`src/rtl/mips_pkg.sv`:
```
// rtl/mips_pkg.sv - shared op encodings, FSM state type and memory map constants
package mips_pkg;

    localparam logic [31:0] MEM_START = 32'h0000_0000;
    localparam int          MEM_DEPTH = 1024;

    typedef enum logic [2:0] {
        MDU_MULT  = 3'b000,
        MDU_MULTU = 3'b001,
        MDU_DIV   = 3'b010,
        MDU_DIVU  = 3'b011,
        MDU_MTHI  = 3'b100,
        MDU_MTLO  = 3'b101
    } mdu_op_e;

    typedef enum logic [1:0] {
        ST_IDLE = 2'd0,
        ST_MUL  = 2'd1,
        ST_DIV  = 2'd2,
        ST_FIX  = 2'd3
    } mdu_state_e;

endpackage

```
`src/rtl/mult_div_unit_if.sv`:
```
// rtl/mult_div_unit_if.sv - request/result bundle between control path and mult_div_unit
interface mult_div_unit_if #(
    parameter int WIDTH = 32
);
    logic             start;
    logic [2:0]       op;
    logic [WIDTH-1:0] operand_a;
    logic [WIDTH-1:0] operand_b;
    logic             busy;
    logic             done;
    logic             div_by_zero;
    logic [WIDTH-1:0] hi;
    logic [WIDTH-1:0] lo;

    modport master (
        output start, op, operand_a, operand_b,
        input  busy, done, div_by_zero, hi, lo
    );

    modport slave (
        input  start, op, operand_a, operand_b,
        output busy, done, div_by_zero, hi, lo
    );
endinterface

```
`src/rtl/mult_div_unit.sv`:
```
// rtl/mult_div_unit.sv - iterative 32-step multiply/divide unit owning HI/LO
module mult_div_unit
    import mips_pkg::*;
#(
    parameter int WIDTH = 32
) (
    input  logic          clock,
    input  logic          reset_n,
    mult_div_unit_if.slave mdu
);

    localparam int CNT_W = $clog2(WIDTH) + 1;
    localparam logic [CNT_W-1:0] LAST_STEP = CNT_W'(WIDTH - 1);

    mdu_state_e         state_q, state_d;
    logic [CNT_W-1:0]   step_cnt;
    logic [2*WIDTH-1:0] acc;
    logic [WIDTH-1:0]   mag_a, mag_b;
    logic               neg_a, neg_res, is_div, b_zero;
    logic [WIDTH-1:0]   hi_r, lo_r;
    logic               busy_r, done_r, dbz_r;

    // Operand conditioning at acceptance: signed ops keep magnitudes plus sign flags
    logic               signed_op, neg_a_in, neg_b_in;
    logic [WIDTH-1:0]   mag_a_in, mag_b_in;
    logic               is_mul_req, is_div_req;

    always_comb begin
        signed_op  = (mdu.op == MDU_MULT) || (mdu.op == MDU_DIV);
        neg_a_in   = signed_op & mdu.operand_a[WIDTH-1];
        neg_b_in   = signed_op & mdu.operand_b[WIDTH-1];
        mag_a_in   = neg_a_in ? -mdu.operand_a : mdu.operand_a;
        mag_b_in   = neg_b_in ? -mdu.operand_b : mdu.operand_b;
        is_mul_req = mdu.start && ((mdu.op == MDU_MULT) || (mdu.op == MDU_MULTU));
        is_div_req = mdu.start && ((mdu.op == MDU_DIV)  || (mdu.op == MDU_DIVU));
    end

    logic [2*WIDTH-1:0] mul_addend;
    logic [WIDTH:0]     div_trial, div_diff;
    logic               div_ge;
    logic [2*WIDTH-1:0] prod_fix;
    logic [WIDTH-1:0]   quot_fix, rem_fix, raw_a;

    always_comb begin
        mul_addend = mag_b[step_cnt[CNT_W-2:0]]
                   ? ({{WIDTH{1'b0}}, mag_a} << step_cnt[CNT_W-2:0])
                   : '0;
        // acc holds {remainder, dividend-being-shifted-out / quotient-shifted-in}
        div_trial  = acc[2*WIDTH-1:WIDTH-1];
        div_diff   = div_trial - {1'b0, mag_b};
        div_ge     = (div_trial >= {1'b0, mag_b});
        prod_fix   = neg_res ? -acc : acc;
        quot_fix   = neg_res ? -acc[WIDTH-1:0] : acc[WIDTH-1:0];
        rem_fix    = neg_a ? -acc[2*WIDTH-1:WIDTH] : acc[2*WIDTH-1:WIDTH];
        raw_a      = neg_a ? -mag_a : mag_a;
    end

    always_ff @(posedge clock or negedge reset_n) begin
        if (!reset_n) state_q <= ST_IDLE;
        else          state_q <= state_d;
    end

    always_comb begin
        state_d = state_q;
        case (state_q)
            ST_IDLE: begin
                if (is_mul_req)      state_d = ST_MUL;
                else if (is_div_req) state_d = ST_DIV;
            end
            ST_MUL:  if (step_cnt == LAST_STEP) state_d = ST_FIX;
            ST_DIV:  if (step_cnt == LAST_STEP) state_d = ST_FIX;
            ST_FIX:  state_d = ST_IDLE;
            default: state_d = ST_IDLE;
        endcase
    end

    always_ff @(posedge clock or negedge reset_n) begin
        if (!reset_n) begin
            step_cnt <= '0;
            acc      <= '0;
            mag_a    <= '0;
            mag_b    <= '0;
            neg_a    <= 1'b0;
            neg_res  <= 1'b0;
            is_div   <= 1'b0;
            b_zero   <= 1'b0;
            hi_r     <= '0;
            lo_r     <= '0;
            busy_r   <= 1'b0;
            done_r   <= 1'b0;
            dbz_r    <= 1'b0;
        end else begin
            done_r <= 1'b0;
            dbz_r  <= 1'b0;
            case (state_q)
                ST_IDLE: begin
                    if (is_mul_req || is_div_req) begin
                        mag_a    <= mag_a_in;
                        mag_b    <= mag_b_in;
                        neg_a    <= neg_a_in;
                        neg_res  <= neg_a_in ^ neg_b_in;
                        is_div   <= is_div_req;
                        b_zero   <= (mdu.operand_b == '0);
                        step_cnt <= '0;
                        busy_r   <= 1'b1;
                        acc      <= is_div_req ? {{WIDTH{1'b0}}, mag_a_in} : '0;
                    end else if (mdu.start && mdu.op == MDU_MTHI) begin
                        hi_r <= mdu.operand_a;
                    end else if (mdu.start && mdu.op == MDU_MTLO) begin
                        lo_r <= mdu.operand_a;
                    end
                end
                ST_MUL: begin
                    acc      <= acc + mul_addend;
                    step_cnt <= step_cnt + 1'b1;
                end
                ST_DIV: begin
                    acc      <= div_ge ? {div_diff[WIDTH-1:0], acc[WIDTH-2:0], 1'b1}
                                       : {acc[2*WIDTH-2:0], 1'b0};
                    step_cnt <= step_cnt + 1'b1;
                end
                ST_FIX: begin
                    if (!is_div) begin
                        hi_r <= prod_fix[2*WIDTH-1:WIDTH];
                        lo_r <= prod_fix[WIDTH-1:0];
                    end else if (b_zero) begin
                        hi_r <= raw_a;
                        lo_r <= '1;
                    end else begin
                        hi_r <= rem_fix;
                        lo_r <= quot_fix;
                    end
                    dbz_r    <= is_div & b_zero;
                    done_r   <= 1'b1;
                    busy_r   <= 1'b0;
                    step_cnt <= '0;
                end
                default: ;
            endcase
        end
    end

    assign mdu.busy        = busy_r;
    assign mdu.done        = done_r;
    assign mdu.div_by_zero = dbz_r;
    assign mdu.hi          = hi_r;
    assign mdu.lo          = lo_r;

endmodule

```
`src/flat_wrapper.sv`:
```
// flat-port wrapper written by rule: the top's interface ports become plain ports
module mult_div_unit_flat import mips_pkg::*;
#(
    parameter int WIDTH = 32
)
  (clock, reset_n, mdu_start, mdu_op, mdu_operand_a, mdu_operand_b, mdu_busy, mdu_done, mdu_div_by_zero, mdu_hi, mdu_lo);
  mult_div_unit_if #(.WIDTH(WIDTH)) mdu_i ();
  input  logic clock;
  input  logic reset_n;
  input wire logic [$bits(mdu_i.start)-1:0] mdu_start;
  input wire logic [$bits(mdu_i.op)-1:0] mdu_op;
  input wire logic [$bits(mdu_i.operand_a)-1:0] mdu_operand_a;
  input wire logic [$bits(mdu_i.operand_b)-1:0] mdu_operand_b;
  output wire logic [$bits(mdu_i.busy)-1:0] mdu_busy;
  output wire logic [$bits(mdu_i.done)-1:0] mdu_done;
  output wire logic [$bits(mdu_i.div_by_zero)-1:0] mdu_div_by_zero;
  output wire logic [$bits(mdu_i.hi)-1:0] mdu_hi;
  output wire logic [$bits(mdu_i.lo)-1:0] mdu_lo;
  assign mdu_i.start = mdu_start;
  assign mdu_i.op = mdu_op;
  assign mdu_i.operand_a = mdu_operand_a;
  assign mdu_i.operand_b = mdu_operand_b;
  assign mdu_busy = mdu_i.busy;
  assign mdu_done = mdu_i.done;
  assign mdu_div_by_zero = mdu_i.div_by_zero;
  assign mdu_hi = mdu_i.hi;
  assign mdu_lo = mdu_i.lo;
  mult_div_unit #(.WIDTH(WIDTH)) u_core (.clock(clock), .reset_n(reset_n), .mdu(mdu_i));
endmodule
```
`config.mk`:
```
export PLATFORM = asap7
export DESIGN_NAME = mult_div_unit_flat
export DESIGN_NICKNAME = d
export VERILOG_FILES = /design/src/rtl/mips_pkg.sv /design/src/rtl/mult_div_unit_if.sv /design/src/rtl/mult_div_unit.sv /design/src/flat_wrapper.sv
export SDC_FILE = /design/constraint.sdc
export NUM_CORES = 1
export LEC_CHECK = 0
export BUFFER_PORTS_ARGS = -buffer_cell BUFx2_ASAP7_75t_R
export CORE_MARGIN = 1
export CORE_UTILIZATION = 45
export CORNER = WC
export DETAILED_ROUTE_END_ITERATION = 7
export GPL_TIMING_DRIVEN = 1
export PLACE_DENSITY = 0.75
export SETUP_SLACK_MARGIN = 2.0
export SLEW_MARGIN = 40
export SYNTH_ARGS = -nofsm -noshare
export SYNTH_HDL_FRONTEND = slang
export SYNTH_SLANG_ARGS = --single-unit
```
`constraint.sdc`:
```
# times in ps, capacitances in fF
create_clock -name clock -period 1500 [get_ports clock]
set_clock_uncertainty 20 [all_clocks]
set_input_delay 225 -clock clock [delete_from_list [all_inputs] [get_ports clock]]
set_output_delay 225 -clock clock [all_outputs]
set_load 5 [all_outputs]
```
`asap7_excerpts/config.mk`:
```
# Some lines of asap7/config.mk
# The design's config.mk overrides what is set with ?=.
export DONT_USE_CELLS          = *x1p*_ASAP7* *xp*_ASAP7*
export DONT_USE_CELLS          += SDF* ICG*
export IO_PLACER_H             ?= M4
export IO_PLACER_V             ?= M5
export PLACE_DENSITY ?= 0.60
export MIN_ROUTING_LAYER       ?= M2
export MIN_CLK_ROUTING_LAYER   ?= M4
export MAX_ROUTING_LAYER       ?= M7
```
`asap7_excerpts/tech.lef`:
```
# Some lines of asap7/lef/asap7_tech_1x_201209.lef
LAYER M2
  TYPE ROUTING ;
  DIRECTION HORIZONTAL ;
  WIDTH 0.018 ;
  PITCH 0.045 0.036 ;
END M2
LAYER M3
  TYPE ROUTING ;
  DIRECTION VERTICAL ;
  PITCH 0.036 ;
  WIDTH 0.018 ;
END M3
LAYER M4
  TYPE ROUTING ;
  DIRECTION HORIZONTAL ;
  PITCH 0.048 ;
  WIDTH 0.024 ;
END M4
LAYER M5
  TYPE ROUTING ;
  DIRECTION VERTICAL ;
  PITCH 0.048 ;
  WIDTH 0.024 ;
END M5
LAYER M6
  TYPE ROUTING ;
  DIRECTION HORIZONTAL ;
  PITCH 0.064 ;
  WIDTH 0.032 ;
END M6
LAYER M7
  TYPE ROUTING ;
  DIRECTION VERTICAL ;
  PITCH 0.064 ;
  WIDTH 0.032 ;
  TYPE ROUTING ;
  DIRECTION VERTICAL ;
END M7
# Some lines of asap7/lef/asap7sc7p5t_28_R_1x_220121a.lef
SITE asap7sc7p5t
  CLASS CORE ;
  SIZE 0.054 BY 0.270 ;
END asap7sc7p5t
```
`asap7_excerpts/setRC.tcl`:
```
# Some lines of asap7/setRC.tcl
# Resistance in kohm and capacitance in fF, per um of wire. Final timing uses extracted values instead.
set_layer_rc -layer M2 -resistance 4.62311E-02 -capacitance 1.84542E-01
set_layer_rc -layer M3 -resistance 3.63251E-02 -capacitance 1.53955E-01
set_layer_rc -layer M4 -resistance 2.03083E-02 -capacitance 1.89434E-01
set_layer_rc -layer M5 -resistance 1.93005E-02 -capacitance 1.71593E-01
set_layer_rc -layer M6 -resistance 1.18619E-02 -capacitance 1.76146E-01
set_layer_rc -layer M7 -resistance 1.25311E-02 -capacitance 1.47030E-01
set_wire_rc -signal -resistance 3.23151E-02 -capacitance 1.73323E-01
set_wire_rc -clock -resistance 5.13971E-02 -capacitance 1.44549E-01
```
`asap7_excerpts/cells.lib`:
```
/* An excerpt, not the whole library; the values are those that the flow read. Cells: for some kinds
   of gate, the type with the most total area after synthesis of run 1. Some cells of the worst
   setup path after synthesis of run 1 are included. Delay tables are given for some arcs of that
   path, cut to the rows and columns near its slews and loads. Where several tables fit an arc's
   edges, the slowest sets its delay; tables that set no delay on this path are left out. Units and
   nominal conditions, the same in each file, are given once. Everything else is left out. */
/* asap7/lib/NLDM/asap7sc7p5t_AO_RVT_SS_nldm_211120.lib.gz */
library (asap7sc7p5t_AO_RVT_SS_nldm_211120) {
  delay_model : table_lookup;
  capacitive_load_unit (1,ff);
  leakage_power_unit : "1pW";
  time_unit : "1ps";
  voltage_unit : "1V";
  nom_temperature : 100;
  nom_voltage : 0.63;
  operating_conditions (PVT_0P63V_100C) {
    process : 1;
    temperature : 100;
    voltage : 0.63;
  }
  cell (AO21x1_ASAP7_75t_R) {
    area : 0.08748;
    leakage_power () {
      value : 1595.57;
    }
    pin (Y) {
      direction : output;
      function : "(A1 * A2) + (B)";
      max_capacitance : 46.08;
    }
    pin (A1) {
      direction : input;
      capacitance : 0.514506;
    }
    pin (A2) {
      direction : input;
      capacitance : 0.528252;
    }
    pin (B) {
      direction : input;
      capacitance : 0.529141;
    }
  }
}
/* asap7/lib/NLDM/asap7sc7p5t_OA_RVT_SS_nldm_211120.lib.gz */
library (asap7sc7p5t_OA_RVT_SS_nldm_211120) {
  lu_table_template (delay_template_7x7_x1) {
    variable_1 : input_net_transition;
    variable_2 : total_output_net_capacitance;
  }
  cell (OA21x2_ASAP7_75t_R) {
    area : 0.10206;
    leakage_power () {
      value : 2495.68;
    }
    pin (Y) {
      direction : output;
      function : "(A1 * B) + (A2 * B)";
      max_capacitance : 92.16;
    }
    pin (A1) {
      direction : input;
      capacitance : 0.513005;
    }
    pin (A2) {
      direction : input;
      capacitance : 0.542924;
    }
    pin (B) {
      direction : input;
      capacitance : 0.531608;
    }
  }
  cell (OAI21x1_ASAP7_75t_R) {
    area : 0.11664;
    pin (Y) {
      direction : output;
      function : "(!A1 * !A2) + (!B)";
      max_capacitance : 46.08;
      timing () {
        related_pin : "B";
        timing_sense : negative_unate;
        timing_type : combinational;
        when : "(!A1 * A2)";
        cell_rise (delay_template_7x7_x1) {
          index_1 ("20, 40, 80");
          index_2 ("0.72, 1.44");
          values ( \
            "13.127, 16.0985", \
            "17.3281, 21.4782", \
            "22.5273, 28.4069" \
          );
        }
      }
    }
    pin (A1) {
      direction : input;
      capacitance : 1.02824;
    }
    pin (A2) {
      direction : input;
      capacitance : 0.874367;
    }
    pin (B) {
      direction : input;
      capacitance : 1.16756;
    }
  }
}
/* asap7/lib/NLDM/asap7sc7p5t_SEQ_RVT_SS_nldm_220123.lib */
library (asap7sc7p5t_SEQ_RVT_SS_nldm_220123) {
  cell (DFFASRHQNx1_ASAP7_75t_R) {
    area : 0.37908;
    leakage_power () {
      value : 4004.39;
    }
    pin (QN) {
      direction : output;
      function : "IQN";
      max_capacitance : 46.08;
    }
    pin (CLK) {
      direction : input;
      capacitance : 0.433982;
    }
    pin (D) {
      direction : input;
      capacitance : 0.527811;
    }
    pin (RESETN) {
      direction : input;
      capacitance : 0.704025;
    }
    pin (SETN) {
      direction : input;
      capacitance : 1.02641;
    }
    ff (IQN,IQNN) {
      clear : "!SETN";
      clocked_on : "CLK";
      next_state : "!D";
      preset : "!RESETN";
    }
  }
}
/* asap7/lib/NLDM/asap7sc7p5t_SIMPLE_RVT_SS_nldm_211120.lib.gz */
library (asap7sc7p5t_SIMPLE_RVT_SS_nldm_211120) {
  lu_table_template (delay_template_7x7_x1) {
    variable_1 : input_net_transition;
    variable_2 : total_output_net_capacitance;
  }
  cell (AND2x2_ASAP7_75t_R) {
    area : 0.08748;
    leakage_power () {
      value : 2258.46;
    }
    pin (Y) {
      direction : output;
      function : "(A * B)";
      max_capacitance : 92.16;
    }
    pin (A) {
      direction : input;
      capacitance : 0.447496;
    }
    pin (B) {
      direction : input;
      capacitance : 0.490388;
    }
  }
  cell (OR3x1_ASAP7_75t_R) {
    area : 0.08748;
    pin (Y) {
      direction : output;
      function : "(A) + (B) + (C)";
      max_capacitance : 46.08;
      timing () {
        related_pin : "C";
        timing_sense : positive_unate;
        timing_type : combinational;
        cell_fall (delay_template_7x7_x1) {
          index_1 ("20, 40");
          index_2 ("0.72, 1.44, 2.88, 5.76");
          values ( \
            "46.2898, 51.8108, 60.8392, 76.32", \
            "49.9615, 55.4759, 64.4735, 79.9924" \
          );
        }
      }
    }
    pin (A) {
      direction : input;
      capacitance : 0.549179;
    }
    pin (B) {
      direction : input;
      capacitance : 0.510903;
    }
    pin (C) {
      direction : input;
      capacitance : 0.511424;
    }
  }
  cell (OR4x2_ASAP7_75t_R) {
    area : 0.11664;
    pin (Y) {
      direction : output;
      function : "(A) + (B) + (C) + (D)";
      max_capacitance : 92.16;
      timing () {
        related_pin : "D";
        timing_sense : positive_unate;
        timing_type : combinational;
        cell_fall (delay_template_7x7_x1) {
          index_1 ("20, 40, 80");
          index_2 ("1.44, 2.88, 5.76");
          values ( \
            "73.4772, 80.8113, 92.2387", \
            "76.6052, 83.9316, 95.3649", \
            "82.3761, 89.707, 101.082" \
          );
        }
      }
    }
    pin (A) {
      direction : input;
      capacitance : 0.552405;
    }
    pin (B) {
      direction : input;
      capacitance : 0.507768;
    }
    pin (C) {
      direction : input;
      capacitance : 0.505396;
    }
    pin (D) {
      direction : input;
      capacitance : 0.523285;
    }
  }
  cell (OR5x2_ASAP7_75t_R) {
    area : 0.13122;
    pin (Y) {
      direction : output;
      function : "(A) + (B) + (C) + (D) + (E)";
      max_capacitance : 92.16;
      timing () {
        related_pin : "E";
        timing_sense : positive_unate;
        timing_type : combinational;
        cell_fall (delay_template_7x7_x1) {
          index_1 ("5, 10, 20, 40, 80, 160");
          index_2 ("1.44, 2.88, 5.76");
          values ( \
            "86.5923, 94.7351, 107.345", \
            "87.8425, 95.9939, 108.587", \
            "89.7898, 97.9336, 110.562", \
            "92.9012, 101.055, 113.648", \
            "98.0147, 106.168, 118.725", \
            "105.283, 113.643, 126.446" \
          );
        }
      }
    }
    pin (A) {
      direction : input;
      capacitance : 0.482378;
    }
    pin (B) {
      direction : input;
      capacitance : 0.432073;
    }
    pin (C) {
      direction : input;
      capacitance : 0.430421;
    }
    pin (D) {
      direction : input;
      capacitance : 0.432765;
    }
    pin (E) {
      direction : input;
      capacitance : 0.470521;
    }
  }
  cell (XNOR2x2_ASAP7_75t_R) {
    area : 0.16038;
    leakage_power () {
      value : 3279.96;
    }
    pin (Y) {
      direction : output;
      function : "(A * B) + (!A * !B)";
      max_capacitance : 92.16;
    }
    pin (A) {
      direction : input;
      capacitance : 0.902191;
    }
    pin (B) {
      direction : input;
      capacitance : 0.858791;
    }
  }
}
```
Yosys cells after proc, flatten, opt, wreduce, memory -nomap -nowiden
Index checks and enable logic that the tools add are counted.

Input bits: 70. Memories: 0. ROM bits: 0. Word-level logic and storage cells: 100. Bits in latches: 0. RAM bits: 0. Flip-flop bits (word level): 207.

Mux-type cells: 34. Reductions and logical operators: 20. Multiply operators: 0. Magnitude comparators: 2. Bitwise operators: 4. $add $sub $neg: 9. Divide/modulo/power cells: 0. Shifts and indexed selects: 1. Equal/unequal tests: 16.

Operator list (count): $mux 32 (15); $mux 64 (4); $pmux 64 s3 (1); $neg 32->32 (5); $pmux 32 s2 (2); $add 64x64->64 (1); $neg 64->64 (1); $shl 32x5->64 (1); $ge 33x32->1 (1); $logic_not 32->1 (1); $sub 32x32->32 (1); $pmux 6 s3 (1); $ne 2x1->1 const B (4); $reduce_and 2->1 (4); $add 6x1->6 const B (1); $eq 3x2->1 const B (2); $eq 3x3->1 const B (2); $eq 6x5->1 const B (1); $lt 5x6->1 const B (1); $mux 2 (3); $mux 6 (1); $pmux 2 s3 (1); $bmux 1 s5 (1); $eq 2x2->1 const B (2); 17 further kinds (29).

Logic depth before layout (Yosys ltp)
Gate-level depths: netlist of run 1.

Depth after elaboration: 7. Depth in mapped cells: 20.

Least setup slack after synthesis of run 1
Ideal clock, no wire load.

Kind: input -> register. Start: input port mdu_operand_b[4]. End: register u_core.b_zero. Arrival: 1103.7 ps. Setup time: 37.8 ps. Path slack: 338.5 ps. Cell stages on the path: 14. Path through: OR5x2 OR4x2 OR3x1 OR3x1 OR5x2 OR3x1 OR4x2 OR3x1 OR3x1 OR3x1 OR3x1 OR3x1 OR3x1 OAI21x1.

Word-level cells in the longest chain between the ends: 1.

Ends and longest elaborated chain: from (decl) (line flat_wrapper.sv:13) `input wire logic [$bits(mdu_i.operand_b)-1:0] mdu_operand_b;`; $logic_not 32->1 (line mult_div_unit.sv:103) `b_zero <= (mdu.operand_b == '0);`; to (signal assigned) (line mult_div_unit.sv:103); to (decl) (line mult_div_unit.sv:19) `logic neg_a, neg_res, is_div, b_zero;`.

No other way between the ends. A chain may end at the register's enable or synchronous reset.

Final worst setup path of run 1
Start: register u_core.step_cnt[2]. End: register u_core.acc[60].

Word-level cells in the longest chain between the ends: 5. Elaborated cells on any way between the ends: 6. Classes of those cells: add/sub: 1; shift: 1; mux: 4.

Ends and longest elaborated chain: from (decl) (line mult_div_unit.sv:16) `logic [CNT_W-1:0] step_cnt;`; from (signal assigned) (line mult_div_unit.sv:115) `step_cnt <= step_cnt + 1'b1;`; from (signal assigned) (line mult_div_unit.sv:120) `step_cnt <= step_cnt + 1'b1;`; $bmux 1 s5 (line mult_div_unit.sv:45) `mul_addend = mag_b[step_cnt[CNT_W-2:0]]`; $mux 1 (implied by the code) (line mult_div_unit.sv:45); $mux 64 * (line mult_div_unit.sv:46) `? ({{WIDTH{1'b0}}, mag_a} << step_cnt[CNT_W-2:0])`; $add 64x64->64 * (line mult_div_unit.sv:114) `acc <= acc + mul_addend;`; $pmux 64 s3 * (line mult_div_unit.sv:95) `case (state_q)`; to (signal assigned) (line mult_div_unit.sv:106) `acc <= is_div_req ? {{WIDTH{1'b0}}, mag_a_in} : '0;`; to (signal assigned) (line mult_div_unit.sv:114); to (signal assigned) (line mult_div_unit.sv:118) `acc <= div_ge ? {div_diff[WIDTH-1:0], acc[WIDTH-2:0], 1'b1}`; to (decl) (line mult_div_unit.sv:17) `logic [2*WIDTH-1:0] acc;`.

Every way passes the cells marked *; elsewhere a longest branch is shown, timed or not. The select of a mux whose other input is x is not followed.

Use of the excerpt's cells after synthesis of run 1
Instances and area: DFFASRHQNx1 (count 207, area 78.470 µm²); XNOR2x2 (count 312, area 50.039 µm²); OA21x2 (count 284, area 28.985 µm²); AO21x1 (count 306, area 26.769 µm²); AND2x2 (count 257, area 22.482 µm²); OR3x1 (count 134, area 11.722 µm²); OAI21x1 (count 69, area 8.048 µm²); OR5x2 (count 2, area 0.262 µm²); OR4x2 (count 2, area 0.233 µm²); types not in the excerpt (37) (count 2088, area 213.976 µm²); total (count 3661, area 440.987 µm²).

Cell delays on the worst setup path before layout of run 1
Ideal clock, no wire load.

Kind: input -> register. Arrival at the input port: 225.0 ps.

Arc by arc: OR5x2 (pins E -> Y, transitions fall -> fall, input slew 0.0 ps, fanout 4, output load 2.08 fF, arc delay 88.9 ps); OR4x2 (pins D -> Y, transitions fall -> fall, input slew 36.5 ps, fanout 4, output load 2.44 fF, arc delay 81.1 ps); OR3x1 (pins C -> Y, transitions fall -> fall, input slew 33.6 ps, fanout 3, output load 1.98 fF, arc delay 57.7 ps); OR3x1 (pins C -> Y, transitions fall -> fall, input slew 31.3 ps, fanout 5, output load 2.91 fF, arc delay 63.0 ps); OR5x2 (pins E -> Y, transitions fall -> fall, input slew 40.1 ps, fanout 3, output load 1.98 fF, arc delay 96.0 ps); OR3x1 (pins C -> Y, transitions fall -> fall, input slew 35.9 ps, fanout 4, output load 2.50 fF, arc delay 61.4 ps); OR4x2 (pins D -> Y, transitions fall -> fall, input slew 36.3 ps, fanout 4, output load 2.41 fF, arc delay 81.0 ps); OR3x1 (pins C -> Y, transitions fall -> fall, input slew 33.4 ps, fanout 3, output load 1.98 fF, arc delay 57.6 ps); OR3x1 (pins C -> Y, transitions fall -> fall, input slew 31.3 ps, fanout 3, output load 1.98 fF, arc delay 57.2 ps); OR3x1 (pins C -> Y, transitions fall -> fall, input slew 31.3 ps, fanout 4, output load 2.41 fF, arc delay 59.9 ps); OR3x1 (pins C -> Y, transitions fall -> fall, input slew 35.4 ps, fanout 3, output load 1.98 fF, arc delay 58.0 ps); OR3x1 (pins C -> Y, transitions fall -> fall, input slew 31.3 ps, fanout 2, output load 1.35 fF, arc delay 53.2 ps); OR3x1 (pins C -> Y, transitions fall -> fall, input slew 25.3 ps, fanout 1, output load 1.17 fF, arc delay 50.7 ps); OAI21x1 (pins B -> Y, transitions fall -> rise, input slew 23.4 ps, fanout 1, output load 0.53 fF, arc delay 13.0 ps).

Arrival: 1103.7 ps. Required time: 1442.2 ps. Path slack: 338.5 ps.

==> results.sh, run 1 <==
export IMPL_status="finished, final reports clean"
export IMPL_cts_tree="done"
export IMPL_firstDrtPassIters=5
export IMPL_clockBufferDepth=3
export IMPL_rsz0062_at_grt="false"
export IMPL_wl_m4_um=2820
export IMPL_cts_resized=0
export IMPL_layout_drive_gt1_share_pct=42.8
export IMPL_die_h_um=33.3
export IMPL_setup_viol=0
export IMPL_post_cts_setup_buffers=0
export IMPL_dr_wl_m3_um=6790
export IMPL_worstMarginPinSlew_ps=194
export IMPL_final_core_util_pct=48.5
export IMPL_synthTopCellsByArea="DFFASRHQNx1, XNOR2x2, OA21x2"
export IMPL_synthCells=3661
export IMPL_grt_pass1_wl_um=20700
export IMPL_min_period_ps=1238
export IMPL_ys_seq_area_share_pct=17.8
export IMPL_synth_seq_cells=207
export IMPL_detailedRoute_firstIterationViolations=1353
export IMPL_p_leak_nw=5180
export IMPL_worst_ep_required_time_ps=1575
export IMPL_async_flop_share_pct=100
export IMPL_drc_errors=0
export IMPL_cts_root_buf="BUFx8"
export IMPL_synth_most_common_cell="XNOR2x2"
export IMPL_max_cap_violations=0
export IMPL_yosys_area_top_type="DFFASRHQNx1"
export IMPL_max_freq_ghz=0.808
export IMPL_finalMaxSlewViolations=0
export IMPL_via_count=40400
export IMPL_powerDensity_nw_per_um2=5500
export IMPL_grt_pass1_vias=32800
export IMPL_overflow=0
export IMPL_nFillCells=4926
export IMPL_core_area_um2=971
export IMPL_htree_num_levels=1
export IMPL_track_usage_pct=15.2
export IMPL_place_congestion=0.710
export IMPL_start_util_pct=45.4
export IMPL_clk_pin_slew_ps=23
export IMPL_cp_slowest_cell="DFFASRHQNx1"
export IMPL_synth_top_cell_area_share_pct=17.8
export IMPL_stdcell_area_um2=471
export IMPL_slew_headroom_pct=39.3
export IMPL_worstPathMaxFanout=22
export IMPL_slowest_delay_ps=157
export IMPL_hold_class="flop to flop"
export IMPL_worstSetupPathType="flop to flop"
export IMPL_cp_arrival_ps=1313
export IMPL_grt_max_degree=75
export IMPL_synthDistinctLibCells=46
export IMPL_crit_path_end_kind="flop"
export IMPL_num_rows=115
export IMPL_viasPerCell=9.63
export IMPL_synth_ff_type="DFFASRHQNx1"
export IMPL_clk_latency_ps=126
export IMPL_fin_crit_sh_pct=82.6
export IMPL_clock_sinks=207
export IMPL_place_area_um2=460
export IMPL_yosysWarnings=1
export IMPL_vdd_drop_max_mv=2.23
export IMPL_io_pins=137
export IMPL_crit_path_start_kind="flop"
export IMPL_hold_buffers=0
export IMPL_report_final_hold_viol_count=0
export IMPL_wl_per_cell_um=3.53
export IMPL_synth_area_um2=441
export IMPL_die_x_um=33.3
export IMPL_crit_top_cell="BUFx3"
export IMPL_diodes=0
export IMPL_fin_nets=3971
export IMPL_drt_m2_wl_um=4390
export IMPL_cts_made_buffers=15
export IMPL_dp_hpwl_um=11600
export IMPL_wirelength_um=14800
export IMPL_dieArea_um2=1110
export IMPL_tns_ps=0
export IMPL_antenna_left=0
export IMPL_crit_chain="INVx2 -> AND2x2 -> AO22x1 -> OR3x1 -> NAND3x1 -> BUFx3 -> BUFx10 -> BUFx6f -> NAND2x1 -> BUFx3 -> BUFx3 -> OR4x1 -> AOI22x1 -> AND4x1 -> AO221x1 -> NAND2x1 -> AOI22x1 -> XNOR2x2 -> AOI21x1"
export IMPL_place_port_buffers=136
export IMPL_synthTopCellsByCount="XNOR2x2, AO21x1, OA21x2"
export IMPL_area_delta_synth_final_pct=6.87
export IMPL_syn_area_per_cell_um2=0.120
area by class of cell:
cell class / instances / area [um2] / area share (%)
clock buffer: 20 / 5.07 / 1.08
clock inverter: 3 / 0.379 / 0.0804
inverter: 247 / 10.9 / 2.31
multi-input combinational: 2935 / 332 / 70.4
sequential: 207 / 78.5 / 16.7
tap: 288 / 8.40 / 1.78
tie: 207 / 9.05 / 1.92
timing repair buffer: 285 / 27.2 / 5.76
metrics by stage:
stage / setup slack, ps / power [mW] / instances / hold slack (ps)
floorplan: 338 / 2.10 / 3867 / 60.7
global placement: 268 / 2.38 / 4104 / 64.2
detailed placement: 266 / 2.41 / 4135 / 65.4
CTS: 314 / 2.53 / 4158 / 65.1
global route: 252 / 2.64 / 4192 / 67.3
finish: 262 / 2.59 / 4192 / 64.1
state kept, by name (all words and copies together) (netlist names), 2 cells and up:
signal,count
u_core.mag_a,32
u_core.mag_b,32
u_core.state_q,2
u_core.mdu.lo,32
u_core.mdu.hi,32
u_core.acc,64
u_core.step_cnt,6
path summary, 6_finish.rpt:
kind	start	to	slack [ps]	cells after the start
setup / recovery	u_core.step_cnt[2]	u_core.acc[60]	262	19
min in group asynchronous	reset_n	u_core.mdu.lo[11]	77	1
max in group asynchronous	reset_n	u_core.acc[33]	1004	7
setup reg to reg	u_core.step_cnt[2]	u_core.acc[60]	262	19
hold / removal	u_core.mdu.lo[16]	u_core.mdu.lo[16]	64	1
hold reg to reg	u_core.mdu.lo[16]	u_core.mdu.lo[16]	64	1
critical path: cells and delay by family, from the launching register on:
| kind | cells | cell delay (ps) |
|---|---|---|
| AND/OR/NAND/NOR | 7 | 398 |
| buffers and inverters | 6 | 344 |
| AO/OA/AOI/OAI | 5 | 214 |
| flip-flops | 1 | 157 |
| XOR/XNOR | 1 | 60 |
power by group:
part | internal (mW) | switching (mW)
Combinational | 1.04 | 1.13
Sequential | 0.223 | 0.0843
Clock | 0.0562 | 0.0536
Total | 1.31 | 1.27
layer usage:
| layer | track usage [%] | up-vias | part of all wire (%) |
|---|---|---|---|
| M7 | 0.145 | - | 0.12 |
| M6 | 0.111 | 6 | 0.22 |
| M5 | 4.51 | 26 | 5.0 |
| M4 | 6.33 | 595 | 19 |
| M3 | 29.4 | 4628 | 46 |
| M2 | 33.9 | 21500 | 30 |
| M1 | - | 13600 | - |
kinds of logic after synthesis:
| kind of cell | Yosys count | share of synthesized area [%] |
|---|---|---|
| AO/OA/AOI/OAI | 1319 | 35.1 |
| AND/OR/NAND/NOR | 1205 | 25.5 |
| buffers and inverters | 518 | 6.95 |
| XOR/XNOR | 349 | 12.7 |
| flip-flops | 207 | 17.8 |
| adder cells (fa/ha/maj) | 62 | 1.89 |
| other | 1 | 0.00992 |
placed cells by master, fill, tap and decap left out, types with 50 or more instances in the layout:
master / count
XNOR2x2: 312
AND3x1: 178
AO32x1: 58
DFFASRHQNx1: 207
NOR2x1: 103
BUFx2: 195
MAJx2: 59
AO21x1: 305
OAI21x1: 69
INVx1: 241
AND4x1: 78
AND2x2: 257
NOR3x1: 50
OR2x2: 73
AOI21x1: 105
OR3x1: 134
NAND2x1: 255
TIEHIx1: 207
OA211x2: 190
OA21x2: 284
(Power assumes the default switching activity.)
==> inputs of run 2 (changes only) <==
- ABC_AREA: default -> 1
- clock period: 1500 -> 1141 ps (I/O delays scaled with it)
==> run 2 against run 1 <==
  * Power rose by 3.0%
  * Area after synthesis is 5.1% higher
  * Setup slack worse by 160 ps
  * Clock power is 43% higher
  * Critical endpoint is now u_core.acc[44]
  * Clock-buffer cell count is 1 higher
  * Largest cell class unchanged
  * Critical path depth rose by 3
==> results.sh, run 2 <==
export IMPL_status="finished, final reports clean"
export IMPL_diodes=0
export IMPL_crit_path_end_kind="flop"
export IMPL_wl_m4_um=2660
export IMPL_max_freq_ghz=0.961
export IMPL_firstDrtPassIters=5
export IMPL_final_core_util_pct=48.6
export IMPL_rsz0062_at_grt="false"
export IMPL_worstPathMaxFanout=25
export IMPL_io_pins=137
export IMPL_fin_crit_sh_pct=91.2
export IMPL_synthTopCellsByArea="DFFASRHQNx1, AOI21x1, NOR2x1"
export IMPL_clk_pin_slew_ps=24
export IMPL_cts_made_buffers=16
export IMPL_grt_pass1_wl_um=20900
export IMPL_powerDensity_nw_per_um2=5390
export IMPL_clock_sinks=207
export IMPL_synthCells=4233
export IMPL_worstRegToRegCells=22
export IMPL_overflow=0
export IMPL_ys_seq_area_share_pct=16.9
export IMPL_seq_power_share_pct=15.6
export IMPL_clk_latency_ps=129
export IMPL_finalMaxSlewViolations=0
export IMPL_synth_most_common_cell="NOR2x1"
export IMPL_viasPerCell=8.43
export IMPL_synth_seq_cells=207
export IMPL_cp_arrival_ps=1114
export IMPL_async_flop_share_pct=100
export IMPL_grt_pass1_vias=33900
export IMPL_cts_resized=0
export IMPL_min_period_ps=1041
export IMPL_worst_ep_required_time_ps=1214
export IMPL_layout_common_cells="NOR2x1, INVx1, NAND2x1"
export IMPL_die_h_um=34.1
export IMPL_num_rows=118
export IMPL_hold_class="input pin to asynchronous set/reset pin"
export IMPL_dp_hpwl_um=12300
export IMPL_grt_max_degree=79
export IMPL_worstSetupPathType="flop to flop"
export IMPL_crit_path_start_kind="flop"
export IMPL_rr_endpoint="u_core.acc[44]"
export IMPL_yosysWarnings=1
export IMPL_internal_power_mw=1.16
export IMPL_synth_ff_type="DFFASRHQNx1"
export IMPL_antenna_left=0
export IMPL_syn_area_per_cell_um2=0.109
export IMPL_track_usage_pct=14.7
export IMPL_synth_area_um2=463
export IMPL_dieArea_um2=1160
export IMPL_tns_ps=0
export IMPL_core_area_um2=1020
export IMPL_via_count=40300
export IMPL_reg2reg_slack_ps=100
export IMPL_report_final_hold_viol_count=0
export IMPL_vdd_drop_max_mv=2.70
export IMPL_worstMarginPinSlew_ps=195
export IMPL_drt_m2_wl_um=4710
export IMPL_power_switching_mw=1.51
export IMPL_synthTopCellsByCount="NOR2x1, INVx1, NAND2x1"
export IMPL_largest_reg_flops=64
export IMPL_p_leak_nw=5390
export IMPL_top_register="u_core.acc"
export IMPL_place_congestion=0.711
export IMPL_hold_buffers=0
export IMPL_start_util_pct=45.4
export IMPL_fin_nets=4551
export IMPL_place_port_buffers=136
export IMPL_clkPwrFrac_pct=5.9
export IMPL_detailedRoute_firstIterationViolations=923
export IMPL_synthDistinctLibCells=46
export IMPL_die_x_um=34.1
export IMPL_post_cts_setup_buffers=0
export IMPL_switching_share_pct=56.5
export IMPL_area_delta_synth_final_pct=6.97
export IMPL_layout_drive_gt1_share_pct=19.4
export IMPL_pwr_share_comb_pct=78.5
export IMPL_yosys_area_top_type="DFFASRHQNx1"
export IMPL_drc_errors=0
export IMPL_cts_root_buf="BUFx8"
export IMPL_dr_wl_m3_um=6870
export IMPL_final_common_cell="NOR2x1"
export IMPL_cts_tree="done"
export IMPL_slew_headroom_pct=39.0
export IMPL_synth_top_cell_area_share_pct=16.9
export IMPL_setup_viol=0
export IMPL_clockBufferDepth=3
export IMPL_max_cap_violations=0
export IMPL_reg2reg_from="u_core.step_cnt[0]"
export IMPL_htree_num_levels=1
export IMPL_wirelength_um=14800
export IMPL_wl_per_cell_um=3.10
==> run 2: cell families (layout without fill, tap and decap cells) <==
kind of cell	count (synthesis)	in the layout	synth area share [%]
fa+ha+maj	10	10	0.330
other cells	1	207	0.00944
xor+xnor	194	194	6.72
flops	207	207	16.9
simple gates	1602	1602	31.6
compound gates	1460	1460	35.2
buf+inv	759	807	9.15
==> run 2: how the worst max path moves through the flow <==
stage | cells after the start | slack [ps] | to | start
after floorplan | 22 | 280 | u_core.acc[44] | u_core.step_cnt[0]
after global placement | 20 | 118 | u_core.acc[28] | u_core.step_cnt[0]
after detailed placement | 21 | 95 | u_core.acc[44] | u_core.step_cnt[0]
after CTS | 21 | 90 | u_core.acc[44] | u_core.step_cnt[0]
after global routing | 22 | 80 | u_core.acc[44] | u_core.step_cnt[1]
final | 22 | 100 | u_core.acc[44] | u_core.step_cnt[0]
==> run 2: power groups by stage <==
| stage | clock network [mW] | logic, mW | registers, mW |
|---|---|---|---|
| after detailed placement | 0 | 2.03 | 0.415 |
| after floorplan | 0 | 1.82 | 0.335 |
| after global routing | 0.162 | 2.16 | 0.419 |
| after global placement | 0 | 2.00 | 0.414 |
| final | 0.157 | 2.10 | 0.418 |
| after CTS | 0.156 | 2.03 | 0.412 |
==> run 2: final cells by class <==
| class | instances | area, um2 |
|---|---|---|
| Clock buffer | 21 | 5.64 |
| Clock inverter | 6 | 0.816 |
| Fill cell | 5367 | 524 |
| Inverter | 527 | 23.4 |
| Multi-Input combinational cell | 3266 | 343 |
| Sequential cell | 207 | 78.5 |
| Tap cell | 296 | 8.63 |
| Tie cell | 207 | 9.05 |
| Timing Repair Buffer | 253 | 27.2 |
==> run 2: stage by stage <==
stage          instances  power (mW)  cell area [um2]  worst slack, ps  hold WS (ps)
2_1_floorplan       4439        2.15              472              280          60.1
3_3_place_gp        4708        2.41              478              118          63.3
3_5_place_dp        4726        2.44              482             95.0          63.7
4_1_cts             4753        2.60              489             90.5          43.2
5_1_grt             4783        2.74              496             80.3          8.17
6_report            4783        2.67              496              100          14.9
==> run 2: layer usage <==
layer / part of all wire [%] / global-route usage [%] / vias up
M1: - / - / 14200
M2: 32 / 34.0 / 21800
M3: 46 / 28.9 / 3930
M4: 18 / 5.87 / 342
M5: 3.9 / 3.41 / 22
M6: 0.13 / 0 / 2
M7: 0.013 / 0 / -
==> run 2: critical path: stages (launching register included) <==
cell	delay, ps
DFFASRHQNx1	107
BUFx6f	54
BUFx16f	43
NOR2x1	28
OAI21x1	30
AOI21x1	23
NAND2x1	32
AOI21x1	34
BUFx3	77
NAND3x1	63
INVx1	31
FAx1	51
INVx1	43
NAND3x1	42
AOI21x1	30
AOI21x1	43
OAI21x1	46
NAND2x1	44
NAND2x1	34
AND2x2	40
OAI21x1	20
AOI21x1	21
NAND2x1	17
==> inputs of run 3 (changes only) <==
- CORE_MARGIN: 1 -> default
- REMOVE_ABC_BUFFERS: default -> 1
==> run 3 against run 2 <==
  * Clock power decreased by 6%
  * Wire length shrank 0.27%
  * Clock-buffer cell count down 4
  * Power shrank 0.56%
  * Critical path type unchanged
==> results.sh, run 3 (same netlist as run 2, synthesis figures left out) <==
export IMPL_p_leak_nw=5360
export IMPL_final_core_util_pct=48.6
export IMPL_reg2reg_from="u_core.step_cnt[0]"
export IMPL_status="finished, final reports clean"
export IMPL_worstPathMaxFanout=28
export IMPL_cp_arrival_ps=1104
export IMPL_max_cap_violations=0
export IMPL_powerDensity_nw_per_um2=5360
export IMPL_grt_pass1_vias=33500
export IMPL_wirelength_um=14800
export IMPL_clockBufferDepth=3
export IMPL_whs_ps=27.7
export IMPL_fin_nets=4557
export IMPL_nFillCells=5278
export IMPL_report_final_hold_viol_count=0
export IMPL_layout_drive_gt1_share_pct=19.6
export IMPL_cts_root_buf="BUFx8"
export IMPL_viasPerCell=8.30
export IMPL_start_util_pct=45.4
export IMPL_finalMaxSlewViolations=0
export IMPL_largest_reg_flops=64
export IMPL_core_area_um2=1020
export IMPL_worstSetupStartpoint="u_core.step_cnt[0]"
export IMPL_final_common_cell="NOR2x1"
export IMPL_place_port_buffers=136
export IMPL_worstMarginPinSlew_ps=203
export IMPL_crit_path_start_kind="flop"
export IMPL_max_freq_ghz=0.968
export IMPL_timing_final_ws_setup_ps=108
export IMPL_io_pins=137
export IMPL_overflow=0
export IMPL_dieArea_um2=1160
export IMPL_drc_errors=0
export IMPL_hold_class="input pin to asynchronous set/reset pin"
export IMPL_clk_pin_slew_ps=25
export IMPL_wl_per_cell_um=3.09
export IMPL_clock_sinks=207
export IMPL_firstDrtPassIters=4
export IMPL_rsz0062_at_grt="false"
export IMPL_crit_path_end_kind="flop"
export IMPL_num_rows=118
export IMPL_antenna_left=0
export IMPL_setup_viol=0
export IMPL_grt_max_degree=67
export IMPL_detailedRoute_firstIterationViolations=871
export IMPL_crit_end="u_core.acc[36]"
export IMPL_reg2reg_slack_ps=108
export IMPL_hold_buffers=0
export IMPL_die_x_um=34.1
export IMPL_grt_pass1_wl_um=20900
export IMPL_clk_latency_ps=128
export IMPL_worstRegToRegCells=21
export IMPL_diodes=0
export IMPL_rr_endpoint="u_core.acc[36]"
export IMPL_cts_tree="done"
export IMPL_place_congestion=0.691
export IMPL_fin_crit_sh_pct=90.5
export IMPL_via_count=39800
export IMPL_die_h_um=34.1
export IMPL_cts_resized=0
export IMPL_dp_hpwl_um=12200
export IMPL_preCtsSetupSlack_ps=118
export IMPL_final_cell_count_no_fill=4789
export IMPL_worstSetupPathType="flop to flop"
export IMPL_min_period_ps=1033
export IMPL_htree_num_levels=1
export IMPL_dp_cells=4729
export IMPL_top_register="u_core.acc"
export IMPL_vdd_drop_max_mv=2.07
export IMPL_layout_common_cells="NOR2x1, NAND2x1, INVx1"
export IMPL_slew_headroom_pct=36.6
export IMPL_track_usage_pct=14.8
export IMPL_area_delta_synth_final_pct=6.92
export IMPL_post_cts_setup_buffers=0
export IMPL_cts_made_buffers=15
export IMPL_worst_ep_required_time_ps=1212
==> run 3: through the flow <==
stage	instance area, um2	power, mW	setup TNS, ps
detailed placement	482	2.43	0
global placement	478	2.41	0
global route	496	2.72	0
finish	496	2.65	0
CTS	489	2.58	0
floorplan	453	2.14	-52646
==> run 3: final cells by class <==
class,instances,area [um2],share of cell area (%)
tie,207,9.05,1.83
sequential,207,78.5,15.8
clock inverter,9,1.71,0.344
multi-input combinational,3266,343,69.1
inverter,527,23.5,4.75
timing repair buffer,260,26.9,5.42
clock buffer,17,4.75,0.959
tap,296,8.63,1.74
==> run 3: power by group <==
part           internal (mW)  switching, mW  total [mW]
Clock                 0.0738         0.0737       0.148
Sequential             0.275          0.131       0.406
Combinational          0.799           1.30        2.10
==> run 3: layer usage <==
| metal | part of all wire [%] | wire [um] | track usage (%) |
|---|---|---|---|
| M7 | 0.28 | 42 | 0.297 |
| M6 | 0.25 | 37 | 0.0424 |
| M5 | 4.3 | 638 | 3.81 |
| M4 | 18 | 2620 | 6.26 |
| M3 | 47 | 7020 | 29.5 |
| M2 | 30 | 4440 | 32.4 |
==> run 3: worst min-delay path by stage <==
stage / start / to / depth (start not counted)
3_5_place_dp: u_core.mdu.hi[10] / u_core.mdu.hi[10] / 1
5_1_grt: reset_n / u_core.acc[17] / 1
2_1_floorplan: u_core.mdu.hi[8] / u_core.mdu.hi[8] / 1
3_3_place_gp: u_core.mdu.lo[10] / u_core.mdu.lo[10] / 1
6_report: reset_n / u_core.acc[17] / 1
4_1_cts: reset_n / u_core.acc[18] / 1
==> run 3: worst max-delay path: stages (launching register included) <==
cell,delay (ps)
DFFASRHQNx1,114
BUFx6f,56
BUFx16f,47
BUFx16f,45
NAND2x1,57
NOR2x1,40
AND2x2,47
OAI21x1,29
AOI21x1,29
NOR2x1,45
OAI21x1,38
INVx1,34
NOR2x1,43
NAND2x1,52
NOR2x1,45
NAND2x1,37
INVx1,30
NAND2x1,44
OAI21x1,24
XOR2x2,53
AOI21x1,15
NAND2x1,23
